--- src/rtl/seq_comparator.sv ---
// Sequential magnitude comparator: walks the operands CHUNK bits per clock from the MSB slice.
// Optional two's-complement mode is enabled with `define SEQ_COMPARATOR_SIGNED_EN.
//
//   state  | meaning
//   IDLE   | waiting for start
//   CMP    | comparing slice idx_q (0 = MSB slice)
//   DONE   | result valid, done pulse; start here begins the next compare
module seq_comparator #(
  parameter int WIDTH = 16,
  parameter int CHUNK = 4
) (
  input  logic             clk,
  input  logic             rst_n,
  input  logic             start,
  input  logic [WIDTH-1:0] a,
  input  logic [WIDTH-1:0] b,
`ifdef SEQ_COMPARATOR_SIGNED_EN
  input  logic             signed_mode,
`endif
  output logic             busy,
  output logic             done,
  output logic             f1,
  output logic             f2,
  output logic             f3
);

  localparam int CW     = (CHUNK < 1) ? 1 : CHUNK;
  localparam int NSLICE = (CHUNK < 1) ? 1 : WIDTH / CHUNK;
  localparam int IDX_W  = (NSLICE > 1) ? $clog2(NSLICE) : 1;

  if (CHUNK < 1) begin : g_bad_chunk
    $error("seq_comparator: CHUNK must be at least 1");
  end else if (WIDTH % CHUNK != 0) begin : g_bad_width
    $error("seq_comparator: WIDTH must be a multiple of CHUNK");
  end

  typedef enum logic [1:0] {S_IDLE, S_CMP, S_DONE} state_t;

  state_t           state_q, state_d;
  logic [WIDTH-1:0] a_q, a_d, b_q, b_d;
  logic [IDX_W-1:0] idx_q, idx_d;
  logic             f1_q, f1_d, f2_q, f2_d, f3_q, f3_d;
  logic             sgn_q, sgn_d;
  logic [CW-1:0]    a_sl, b_sl;
  logic             last_sl;

  // State register and captured datapath
  always_ff @(posedge clk or negedge rst_n) begin
    if (!rst_n) begin
      state_q <= S_IDLE;
      a_q     <= '0;
      b_q     <= '0;
      idx_q   <= '0;
      f1_q    <= 1'b0;
      f2_q    <= 1'b0;
      f3_q    <= 1'b0;
      sgn_q   <= 1'b0;
    end else begin
      state_q <= state_d;
      a_q     <= a_d;
      b_q     <= b_d;
      idx_q   <= idx_d;
      f1_q    <= f1_d;
      f2_q    <= f2_d;
      f3_q    <= f3_d;
      sgn_q   <= sgn_d;
    end
  end

  // Current slice pair; in signed mode the sign bit is flipped in the MSB slice only
  always_comb begin
    a_sl    = CW'(a_q >> (CW * (NSLICE - 1 - int'(idx_q))));
    b_sl    = CW'(b_q >> (CW * (NSLICE - 1 - int'(idx_q))));
    if (sgn_q && (idx_q == '0)) begin
      a_sl[CW-1] = ~a_sl[CW-1];
      b_sl[CW-1] = ~b_sl[CW-1];
    end
    last_sl = (idx_q == IDX_W'(NSLICE - 1));
  end

  always_comb begin
    state_d = state_q;
    a_d     = a_q;
    b_d     = b_q;
    idx_d   = idx_q;
    f1_d    = f1_q;
    f2_d    = f2_q;
    f3_d    = f3_q;
    sgn_d   = sgn_q;
    case (state_q)
      S_IDLE, S_DONE: begin
        if (start) begin
          a_d     = a;
          b_d     = b;
          idx_d   = '0;
`ifdef SEQ_COMPARATOR_SIGNED_EN
          sgn_d   = signed_mode;
`else
          sgn_d   = 1'b0;
`endif
          state_d = S_CMP;
        end else begin
          state_d = S_IDLE;
        end
      end
      S_CMP: begin
        if (a_sl != b_sl) begin
          f1_d    = (a_sl > b_sl);
          f2_d    = (a_sl < b_sl);
          f3_d    = 1'b0;
          state_d = S_DONE;
        end else if (last_sl) begin
          f1_d    = 1'b0;
          f2_d    = 1'b0;
          f3_d    = 1'b1;
          state_d = S_DONE;
        end else begin
          idx_d   = idx_q + IDX_W'(1);
        end
      end
      default: state_d = S_IDLE;
    endcase
  end

  always_comb begin
    busy = (state_q == S_CMP);
    done = (state_q == S_DONE);
    f1   = f1_q;
    f2   = f2_q;
    f3   = f3_q;
  end

endmodule

--- config.mk ---
export PLATFORM = ihp-sg13g2
export DESIGN_NAME = seq_comparator
export DESIGN_NICKNAME = d
export VERILOG_FILES = /design/src/rtl/seq_comparator.sv
export SDC_FILE = /design/constraint.sdc
export NUM_CORES = 1
export LEC_CHECK = 0
export BUFFER_PORTS_ARGS = -buffer_cell sg13g2_buf_2
export CAP_MARGIN = 5
export CORE_ASPECT_RATIO = 0.8
export CORE_MARGIN = 35
export CORE_UTILIZATION = 35
export CTS_CLUSTER_DIAMETER = 50
export CTS_CLUSTER_SIZE = 5
export DETAILED_ROUTE_END_ITERATION = 10
export PLACE_DENSITY_LB_ADDON = 0.3
export RECOVER_POWER = 50
export REMOVE_ABC_BUFFERS = 1
export SLEW_MARGIN = 0
export SYNTH_ARGS = -nofsm -noshare
export SYNTH_HDL_FRONTEND = slang
export SYNTH_SLANG_ARGS = --single-unit
--- constraint.sdc ---
create_clock -name clk -period 1.7 [get_ports clk]
set_input_delay 0.085 -clock clk [delete_from_list [all_inputs] [get_ports clk]]
set_output_delay 0.085 -clock clk [all_outputs]
set_load 0.01 [all_outputs]
### Yosys cells after proc, flatten, opt, wreduce, memory -nomap -nowiden

Index checks and enable logic that the tools add are counted.

* bits in registers: 39
* input bits: 35
* output and inout port bits: 5
* word-level logic and storage cells: 41

* $add $sub $neg: 2
* $lt $le $gt $ge: 2
* equality and inequality tests: 8
* shift operators: 2
* muxes and demuxes: 13
* reductions and logical operators: 7

Operator list (count)
* $shr A16 B32 Y4: 2
* $mux W2: 5
* $pmux W2 S2: 2
* $mux W1: 6
* $ne A2 B2 Y1 const B: 3
* $eq A2 B2 Y1 const B: 2
* $gt A4 B4 Y1: 1
* $lt A4 B4 Y1: 1
* $ne A4 B4 Y1: 1
* $reduce_and A2 Y1: 2
* $reduce_and A4 Y1: 1
* $reduce_bool A2 Y1: 2
* $ne A3 B1 Y1 const B: 1
* $sub A2 B2 Y3 const A: 1
* $add A2 B1 Y2 const B: 1
* $eq A2 B1 Y1 const B: 1
* $logic_not A2 Y1: 1
* $reduce_or A2 Y1: 1

### Longest topological paths before layout

Gate-level depths: netlist of the first run.

* word-level depth: 5
* mapped depth: 7
* mapped depth without buffers: 5

### Least setup slack after synthesis of the first run

OpenSTA, ideal clock, no wires.

* kind: register -> register
* from: reg idx_q[0]
* to: reg idx_q[0]
* setup time: 0.120 ns
* arrival: 1.216 ns
* data required time: 1.580 ns
* slack: 0.364 ns
* cell stages (with the launch flop): 8
* path buffers: 2
* period minus slack after synthesis: 1.336 ns
* cell sequence: dfrbpq_1 > buf_16 > buf_16 > mux4_1 > xor2_1 > nor4_2 > or2_2 > and4_1

* longest elaborated chain between the ends: 5

Ends and longest elaborated chain
* start: declaration: RTL line 41 `logic [IDX_W-1:0] idx_q, idx_d;`
* start signal: assignment: RTL line 62 `idx_q <= idx_d;`
* $sub A2 B2 Y3: RTL line 72, 73
* $shr A16 B32 Y4, on equally long branches: RTL line 72, 73
* $ne A4 B4 Y1: RTL line 107 `if (a_sl != b_sl) begin`
* $ne A2 B2 Y1 (no source line)
* $reduce_and A4 Y1 (no source line)

Several ways; a longest one is shown, not always the timed one. The select of a mux whose other input is x is not followed.
A chain may end at the register's enable or synchronous reset.

### Worst setup path in the final report of the first run

Same ends and word-level chain as after synthesis.

==> results of run 1 <==
## power groups by stage
stage	Combinational, mW	Sequential (mW)	Clock, mW
2_1_floorplan	0.396	1.60	0
3_3_place_gp	0.513	1.62	0
3_5_place_dp	0.523	1.62	0
4_1_cts	0.525	1.61	0.401
5_1_grt	0.560	1.62	0.433
6_report	0.519	1.60	0.393
## kinds of logic (layout without fill, tap and decap cells)
logic type | Yosys count | count (layout) | share of synthesized area [%]
and+or+nand+nor | 24 | 24 | 6.96
buffers and inverters | 12 | 69 | 4.68
AOI/OAI and AO/OA | 9 | 9 | 2.83
muxes | 40 | 40 | 26.5
xor gates and xnor gates | 4 | 4 | 1.74
DFF | 39 | 39 | 57.3
## registers in the layout (all words and copies together) (netlist names)
name and flops:
a_q 16, b_q 16, idx_q 2, state_q 2, f1 1, f2 1
f3 1
## routing by layer
metal   global-route usage (%)  part of all wire, %  wire length, um  vias up
Metal3                    5.69                   51             3130        0
Metal5                       0                    0                0        -
Metal4                       0                    0                0        0
Metal1                       -                    -                -      615
Metal2                    6.40                   49             3010      520
## cells in the final DEF, fill, tap and decap left out, drive strengths merged
cell and count:
buf 63, dfrbpq 39, mux2 32, mux4 8
nand2b 7, inv 6, o21ai 5, nor2b 4
xor2 4, nand2 3, and2 3, a221oi 2
nor4 1, a21oi 1, nand4 1, a22oi 1
nor3 1, nor2 1, or2 1, and4 1
nand3 1
## layout make-up
| class | instances | area, um2 |
|---|---|---|
| fillers | 539 | 5250 |
| flip-flops and latches | 39 | 1910 |
| multi-input cells | 77 | 1270 |
| repair buffers | 54 | 463 |
| clock buffers | 9 | 131 |
| inverters | 5 | 27.2 |
| clock inverters | 1 | 5.44 |
## final timing paths
path                           from  endpoint  depth (start not counted)  slack (ns)
max reg2reg                idx_q[0]  idx_q[0]                          6         0.1
min reg2reg                 a_q[13]   a_q[13]                          1        0.32
max                        idx_q[0]  idx_q[0]                          6         0.1
min in group asynchronous     rst_n   b_q[12]                          1        0.14
max in group asynchronous     rst_n   a_q[10]                          3        1.09
min                           b[15]   b_q[15]                          2        0.05
## stage by stage
step                      hold WS (ns)  utilization (%)  instance area (um2)  worst slack (ns)  power, mW
after global routing            0.0231             42.0                 3810            0.0189       2.62
after global placement           0.274             40.6                 3680             0.165       2.14
final                           0.0459             42.0                 3810            0.0970       2.52
after floorplan                  0.182                -                 3210            0.0355       1.99
after detailed placement         0.275             40.6                 3680             0.126       2.14
after CTS                       0.0362             42.1                 3810            0.0971       2.54
==> results.py, run 1 <==
metrics = {
    "worst_setup_path": {
        "crit_buf_inv": 1,
        "startpoint_type": "flip-flop",
        "path_class": "flip-flop to flip-flop",
        "crit_chain": "buf_2 -> mux4_1 -> xor2_1 -> nor4_2 -> nand4_1 -> and4_1",
        "critical-path-top-delay-family": "simple AND/OR/NAND/NOR gates",
        "cp-end-kind": "flip-flop",
        "cpPeakStageDelay_ns": 0.30,
        "critPathRequiredTime_ns": 1.81,
        "cp.arrival_ns": 1.72,
        "crit_fanout": 7,
        "crit_path_top_delay_cell": "mux4_1",
    },
    "routing": {
        "routed_wirelength_mm": 6.13,
        "initialDrtViolationCount": 53,
        "num_vias": 1135,
        "viasPerCell": 6.14,
        "drc": 0,
        "ant_nets": 0,
        "routedWlPerCell_um": 33.2,
        "dr.pass1.iters": 2,
    },
    "cts": {
        "clk_latency_ns": 0.23,
        "numCtsBuffers": 9,
        "cts.sinks": 39,
        "htreeDepth": 3,
        "cts_hold_buf": 0,
        "clk_pin_slew_ns": 0.04,
        "cts_tree": "done",
        "cts-resized-gates": 0,
        "cts_setup_buffers": 0,
        "clockBufferDepth": 2,
        "ctsRootBufferMaster": "buf_4",
    },
    "yosys": {
        "synth_cell_types": 23,
        "synth_top_area_share_pct": 57.3,
        "syn_area_mm2": 0.00334,
        "synth-seq-cells": 39,
        "ys_seq_area_share_pct": 57.3,
        "synthCells": 128,
        "synth_area_leaders": "dfrbpq_1 57%, mux2_1 17%, mux4_1 9.1%, buf_16 2.7%, nand2b_1 1.9%",
        "ys_warn_count": 1,
        "syn_area_per_cell_um2": 26.1,
        "ys_top_cells_by_count": "39 x dfrbpq_1, 32 x mux2_1, 8 x mux4_1",
        "synth.most_common_cell": "dfrbpq_1",
        "synthFlopType": "dfrbpq_1",
        "synth_top_area_cell": "dfrbpq_1",
    },
    "grt": {
        "grt_pass1_vias": 1279,
        "grt_pass1_wl_mm": 8.88,
        "grt_max_degree": 9,
        "grt_usage_pct": 3.01,
        "grt_antenna_before_repair": 0,
        "grt.overflow.total": 0,
    },
    "timing": {
        "worst_pin_slew_ns": 0.282,
        "finalHoldViolCount": 0,
        "min_period_over_period_pct": 94.3,
        "fin_crit_ns": 1.60,
        "setup_viol": 0,
        "rsz0062_at_grt": "false",
        "fin_skew_ns": 0.00205,
        "drv_fanout": 0,
        "drv_slew": 0,
        "max_freq_mhz": 624,
        "tns_ns": 0,
        "relSlewSlack_pct": 88.7,
    },
    "place": {
        "gp_congestion": 0.522,
        "dp_cells": 175,
        "io_buffers": 39,
        "post-dp-hpwl_mm": 5.14,
    },
    "power_and_ir_drop": {
        "switching_share_pct": 19.3,
        "p_sw_mw": 0.486,
        "combinationalPowerShare_pct": 20.6,
        "p_leak_nw": 349,
        "power_density_mw_per_mm2": 661,
        "p_int_mw": 2.03,
        "seq_power_share_pct": 63.8,
        "pwr-share-clk_pct": 15.6,
        "vdd_ir_drop_max_uv": 4290,
    },
    "outcome": {
        "status": "complete, no violations",
    },
    "job": {
        "maxCapViolCount": 0,
    },
    "layout": {
        "areaGrowthSynthToFinish_pct": 14.1,
        "antenna_cells": 0,
        "finalNonFillerCells": 185,
        "finalNetCount": 221,
        "drive_gt1_share_pct": 27.0,
    },
    "floorplanning": {
        "dieHeight_um": 157,
        "ios": 40,
        "rows": 22,
        "fp.coreArea_mm2": 0.00906,
        "initial_utilization_pct": 36.8,
        "dieWidth_um": 179,
        "taps": 0,
        "dieArea_mm2": 0.0282,
    },
    "worst_hold_path": {
        "min_path_type": "primary input to flip-flop",
    },
}
(Power assumes the default switching activity.)
==> run 2, diff against run 1 <==
Settings changed: SETUP_SLACK_MARGIN set to 0.4.
==> run 2 against run 1 <==
Compared with the run above:
- sequential power hardly changed
- global-route usage hardly changed
- clock skew hardly changed
- cell count is 2.7% higher
- worst hold slack hardly changed
- via count is 1.2% higher
- design area is 1.6% higher
- clock power hardly changed
- worst setup slack better by 0.31 ns
- critical endpoint is now f3
- highest routed layer unchanged
==> results.py, run 2 (synthesis gave the netlist of run 1 again) <==
metrics = {
    "worst_hold_path": {
        "min_path_type": "primary input to flip-flop",
        "hold_start": "b[15]",
        "hold_path_depth": 2,
    },
    "power_and_ir_drop": {
        "p_int_mw": 2.05,
        "pwr-share-clk_pct": 15.5,
        "p_leak_nw": 346,
        "combinationalPowerShare_pct": 21.3,
        "power_density_mw_per_mm2": 656,
        "total_power_mw": 2.54,
        "vdd_ir_drop_max_uv": 4260,
        "seq_power_share_pct": 63.2,
        "switching_share_pct": 19.3,
        "p_sw_mw": 0.491,
    },
    "floorplanning": {
        "fp.coreArea_mm2": 0.00906,
        "dieArea_mm2": 0.0282,
        "rows": 22,
        "taps": 0,
        "dieHeight_um": 157,
        "initial_utilization_pct": 36.8,
        "ios": 40,
        "dieWidth_um": 179,
    },
    "grt": {
        "grt.overflow.total": 0,
        "grt_max_degree": 9,
        "grt_antenna_before_repair": 0,
        "grt_usage_pct": 3.03,
        "grt_pass1_wl_mm": 8.96,
        "grt_pass1_vias": 1293,
    },
    "timing": {
        "setup_viol": 0,
        "tns_ns": 0,
        "min_period_over_period_pct": 75.9,
        "fin_skew_ns": 0.00193,
        "drv_slew": 0,
        "worst_pin_slew_ns": 0.229,
        "max_freq_mhz": 775,
        "rsz0062_at_grt": "true",
        "drv_fanout": 0,
        "relSlewSlack_pct": 90.9,
        "fin_crit_ns": 1.29,
        "finalWorstSetupSlack_ns": 0.409,
        "hold_ws_ns": 0.0457,
        "finalHoldViolCount": 0,
    },
    "outcome": {
        "status": "complete, no violations",
    },
    "cts": {
        "numCtsBuffers": 9,
        "cts_tree": "done",
        "clk_latency_ns": 0.23,
        "cts_hold_buf": 0,
        "clockBufferDepth": 2,
        "cts.sinks": 39,
        "htreeDepth": 3,
        "ctsRootBufferMaster": "buf_4",
        "clk_pin_slew_ns": 0.04,
    },
    "worst_setup_path": {
        "crit_end": "f3",
        "critPathRequiredTime_ns": 1.81,
        "cp-end-kind": "flip-flop",
        "cp.arrival_ns": 1.40,
        "cp-startpoint": "idx_q[0]",
        "worst-r2r-cell-count": 7,
        "reg2reg_to": "f3",
        "path_class": "flip-flop to flip-flop",
        "timing.rr.start": "idx_q[0]",
        "crit_fanout": 5,
        "rrSetupSlack_ns": 0.41,
        "startpoint_type": "flip-flop",
    },
    "routing": {
        "drc": 0,
        "viasPerCell": 6.05,
        "dr.pass1.iters": 2,
        "routed_wirelength_mm": 6.16,
        "routedWlPerCell_um": 32.4,
        "initialDrtViolationCount": 47,
        "ant_nets": 0,
        "num_vias": 1149,
    },
    "layout": {
        "reg.largest.list": "a_q (16), b_q (16)",
        "final_util_pct": 42.7,
        "layout.cells.most_common_list": "41 x buf_2, 37 x dfrbpq_1, 32 x mux2_1, 17 x buf_1, 9 x buf_4",
        "antenna_cells": 0,
        "fillCellCount": 539,
        "drive_gt1_share_pct": 28.9,
        "finalNetCount": 226,
        "areaGrowthSynthToFinish_pct": 15.9,
        "layout_commonest_cell": "buf_2",
    },
    "place": {
        "pre_cts_ws_ns": 0.126,
        "io_buffers": 39,
        "post-dp-hpwl_mm": 5.14,
        "gp_congestion": 0.522,
    },
    "job": {
        "maxCapViolCount": 0,
    },
}
==> run 2: area by class of cell <==
type	instances	area (um2)	share of cell area [%]
clock buffer	9	131	3.38
clock inverter	1	5.44	0.141
inverter	5	27.2	0.704
multi-input combinational	77	1270	32.8
sequential	39	1910	49.5
timing repair buffer	59	519	13.4
==> run 2: metal layers <==
metal | up-vias | global-route usage, % | wire [um]
Metal5 | - | 0 | 0
Metal4 | 0 | 0 | 0
Metal3 | 0 | 5.71 | 3130
Metal2 | 525 | 6.45 | 3030
Metal1 | 624 | - | -
==> run 2: power by group through the flow <==
stage | Combinational [mW] | Clock [mW] | Sequential [mW]
2_1_floorplan | 0.396 | 0 | 1.60
3_3_place_gp | 0.513 | 0 | 1.62
3_5_place_dp | 0.523 | 0 | 1.62
4_1_cts | 0.544 | 0.401 | 1.61
5_1_grt | 0.584 | 0.433 | 1.62
6_report | 0.540 | 0.393 | 1.60
==> run 2: through the flow <==
step	cell area, um2	std cells
floorplan	3210	121
finish	3870	190
global route	3870	190
detailed placement	3680	175
CTS	3860	189
global placement	3680	175
==> run 2: worst min path at each step <==
stage                    to
detailed placement   b_q[4]
CTS                  b_q[4]
finish              b_q[15]
global route         b_q[4]
floorplan            a_q[0]
global placement     b_q[0]
==> run 2: critical path: stages, from the launching register on <==
cell,delay (ns)
dfrbpq_2,0.21
buf_2,0.09
mux4_1,0.25
xor2_1,0.12
nor4_2,0.18
buf_2,0.14
nand2b_1,0.09
and2_1,0.09
==> run 2: timing repair <==
item / CTS / global route
gates resized for setup: 4 / 1
pin swaps: 2 / 3
cloned: 0 / 0
setup endpoints to repair: 7 / 7
setup buffers: 4 / 1
==> run 3, diff against run 2 <==
Settings changed: ABC_AREA set to 1.
Clock period 1.7 ns to 1.3 ns, I/O delays scaled along.
==> run 3 against run 2 <==
Compared with the run above:
- clock-buffer cell count unchanged
- power up 100%
- sequential share of layout area down 9.1 points
- largest power group unchanged
- synthesized area up 16%
- highest routed layer is now Metal4
==> results.py, run 3 <==
metrics = {
    "routing": {
        "ant_nets": 0,
        "wl_metal2_mm": 3.61,
        "top_layer_used": "Metal4",
        "wl_metal3_mm": 3.81,
        "drc": 0,
        "num_vias": 1654,
        "initialDrtViolationCount": 51,
        "metal4_length_um": 46,
        "routed_wirelength_mm": 7.47,
        "routedWlPerCell_um": 23.5,
        "dr.pass1.iters": 4,
        "viasPerCell": 5.20,
    },
    "grt": {
        "grt.overflow.total": 0,
        "grt_max_degree": 9,
        "grt_pass1_vias": 1816,
        "grt_pass1_wl_mm": 11.4,
        "grt_usage_pct": 3.38,
        "grt_antenna_before_repair": 0,
    },
    "cts": {
        "cts.sinks": 39,
        "clk_latency_ns": 0.23,
        "htreeDepth": 3,
        "ctsRootBufferMaster": "buf_4",
        "clockBufferDepth": 2,
        "cts_tree": "done",
        "clk_pin_slew_ns": 0.04,
        "numCtsBuffers": 9,
    },
    "timing": {
        "min_period_over_period_pct": 93.4,
        "fin_skew_ns": 0.00493,
        "relSlewSlack_pct": 90.5,
        "finalHoldViolCount": 0,
        "drv_slew": 0,
        "hold_ws_ns": 0.0164,
        "drv_fanout": 0,
        "max_freq_mhz": 823,
        "worst_pin_slew_ns": 0.238,
        "fin_crit_ns": 1.21,
        "setup_viol": 0,
        "rsz0062_at_grt": "true",
    },
    "floorplanning": {
        "dieWidth_um": 188,
        "initial_utilization_pct": 36.3,
        "dieArea_mm2": 0.0308,
        "dieHeight_um": 164,
        "ios": 40,
        "rows": 24,
        "taps": 0,
        "fp.coreArea_mm2": 0.0107,
    },
    "worst_setup_path": {
        "crit_fanout": 6,
        "path_class": "flip-flop to flip-flop",
        "cp.arrival_ns": 1.33,
        "critPathRequiredTime_ns": 1.41,
        "startpoint_type": "flip-flop",
        "crit_chain": "nand2_2 -> buf_8 -> nor2b_1 -> nor2_2 -> nand2_2 -> inv_1 -> nand2_2 -> nand2_2 -> nor2_2 -> nand3_1 -> buf_4 -> nand2_2 -> nand2_2 -> nand2_1",
        "crit_path_top_delay_cell": "dfrbpq_2",
        "reg2reg_to": "idx_q[1]",
        "rrSetupSlack_ns": 0.09,
        "worst-r2r-cell-count": 14,
        "timing.rr.start": "idx_q[1]",
        "crit_top_cell": "nand2_2",
        "cpPeakStageDelay_ns": 0.27,
        "cp-end-kind": "flip-flop",
    },
    "worst_hold_path": {
        "hold_path_depth": 3,
        "hold_start": "a[4]",
        "min_to": "a_q[4]",
        "min_path_type": "primary input to flip-flop",
    },
    "yosys": {
        "synth_area_leaders": "dfrbpq_1 49%, mux2_1 12%, nand2_1 7.3%, nor2_1 5.8%, nor2_2 5.3%",
        "synth_top_area_share_pct": 49.3,
        "ys_warn_count": 1,
        "synthFlopType": "dfrbpq_1",
        "syn_area_mm2": 0.00388,
        "syn_area_per_cell_um2": 16.4,
        "synthCells": 236,
        "synth_cell_types": 20,
        "ys_top_cells_by_count": "39 x dfrbpq_1, 39 x nand2_1, 31 x nor2_1",
        "ys_seq_area_share_pct": 49.3,
        "synth-seq-cells": 39,
        "synth_top_area_cell": "dfrbpq_1",
    },
    "power_and_ir_drop": {
        "p_sw_mw": 1.50,
        "switching_share_pct": 29.3,
        "p_leak_nw": 397,
        "p_int_mw": 3.62,
        "combinationalPowerShare_pct": 39.2,
        "vdd_ir_drop_max_uv": 31800,
        "power_density_mw_per_mm2": 1080,
        "pwr-share-clk_pct": 10.1,
        "seq_power_share_pct": 50.6,
    },
    "layout": {
        "layout_commonest_cell": "buf_2",
        "reg.largest.list": "a_q (16), b_q (16)",
        "layout.cells.most_common_list": "43 x buf_2, 37 x dfrbpq_1, 32 x nand2_1, 27 x nor2_1, 26 x mux2_1",
        "antenna_cells": 0,
        "design_area_mm2": 0.00474,
        "final_util_pct": 44.5,
        "areaGrowthSynthToFinish_pct": 22.3,
        "drive_gt1_share_pct": 36.2,
        "finalNetCount": 354,
    },
    "place": {
        "placed_area_mm2": 0.00433,
        "gp_congestion": 0.497,
        "io_buffers": 39,
        "post-dp-hpwl_mm": 6.02,
    },
    "outcome": {
        "status": "complete, no violations",
    },
    "job": {
        "maxCapViolCount": 0,
    },
}
==> run 3: cell types whose count changed after synthesis, moves of 5 or more <==
cell,change
o21ai_1,-5
nor2_2,+19
nand2_1,+36
mux4_1,-8
nor2_1,+30
mux2_1,-6
nand2_2,+14
a21oi_1,+10
inv_1,+15
nand3_1,+9
==> run 3: cell families after synthesis <==
family / after synthesis / share of synthesized area, %
AOI/OAI and AO/OA: 11 / 2.57
buffers and inverters: 31 / 7.07
DFF: 39 / 49.3
muxes: 26 / 12.2
and+or+nand+nor: 129 / 28.9
==> run 3: worst max-delay path by stage <==
stage          cells past startpoint        from  endpoint
2_1_floorplan                      3  state_q[0]    a_q[0]
3_3_place_gp                      13    idx_q[0]  idx_q[1]
3_5_place_dp                      13    idx_q[0]  idx_q[1]
4_1_cts                           14    idx_q[1]  idx_q[1]
5_1_grt                           14    idx_q[1]  idx_q[1]
6_report                          14    idx_q[1]  idx_q[1]
==> run 3: routing by layer <==
metal	GRT usage, %	vias to the layer above
Metal1	-	940
Metal2	7.30	704
Metal3	6.29	10
Metal4	0	0
Metal5	0	-
==> run 3: final cells by class <==
| cell class | instances | area, um2 |
|---|---|---|
| sequential | 39 | 1910 |
| clock inverter | 1 | 5.44 |
| multi-input combinational | 166 | 1740 |
| timing repair buffer | 79 | 800 |
| fill | 663 | 5930 |
| clock buffer | 9 | 131 |
| inverter | 24 | 154 |
==> run 3: power by group through the flow <==
stage          Clock (mW)  Combinational [mW]  Sequential [mW]
2_1_floorplan           0                1.36             2.56
3_3_place_gp            0                1.80             2.61
4_1_cts             0.535                2.00             2.61
3_5_place_dp            0                1.81             2.61
5_1_grt             0.579                2.22             2.64
6_report            0.519                2.01             2.59
==> run 3: repair_timing <==
item / 4_1_cts / 5_1_grt
gates resized for setup: 24 / 4
hold buffers: 0 / 6
pin swaps: 10 / 4
setup endpoints to repair: 20 / 25
setup buffers: 9 / 0
endpoints found under the hold margin: 0 / 6
==> run 3: worst max-delay path, delay by kind of cell, from the launching register on <==
family | cells | cell delay [ns]
and+or+nand+nor | 11 | 0.60
DFF | 1 | 0.27
buffers and inverters | 3 | 0.24
==> run 3: stage by stage <==
stage	setup slack (ns)	power [mW]	setup TNS (ns)	std cells
finish	0.0856	5.12	0	318
global route	-0.0113	5.44	-0.0190	318
detailed placement	-0.0673	4.42	-0.168	293
global placement	-0.0357	4.42	-0.0935	293
CTS	0.0936	5.14	0	312
floorplan	-0.0549	3.92	-1.53	229
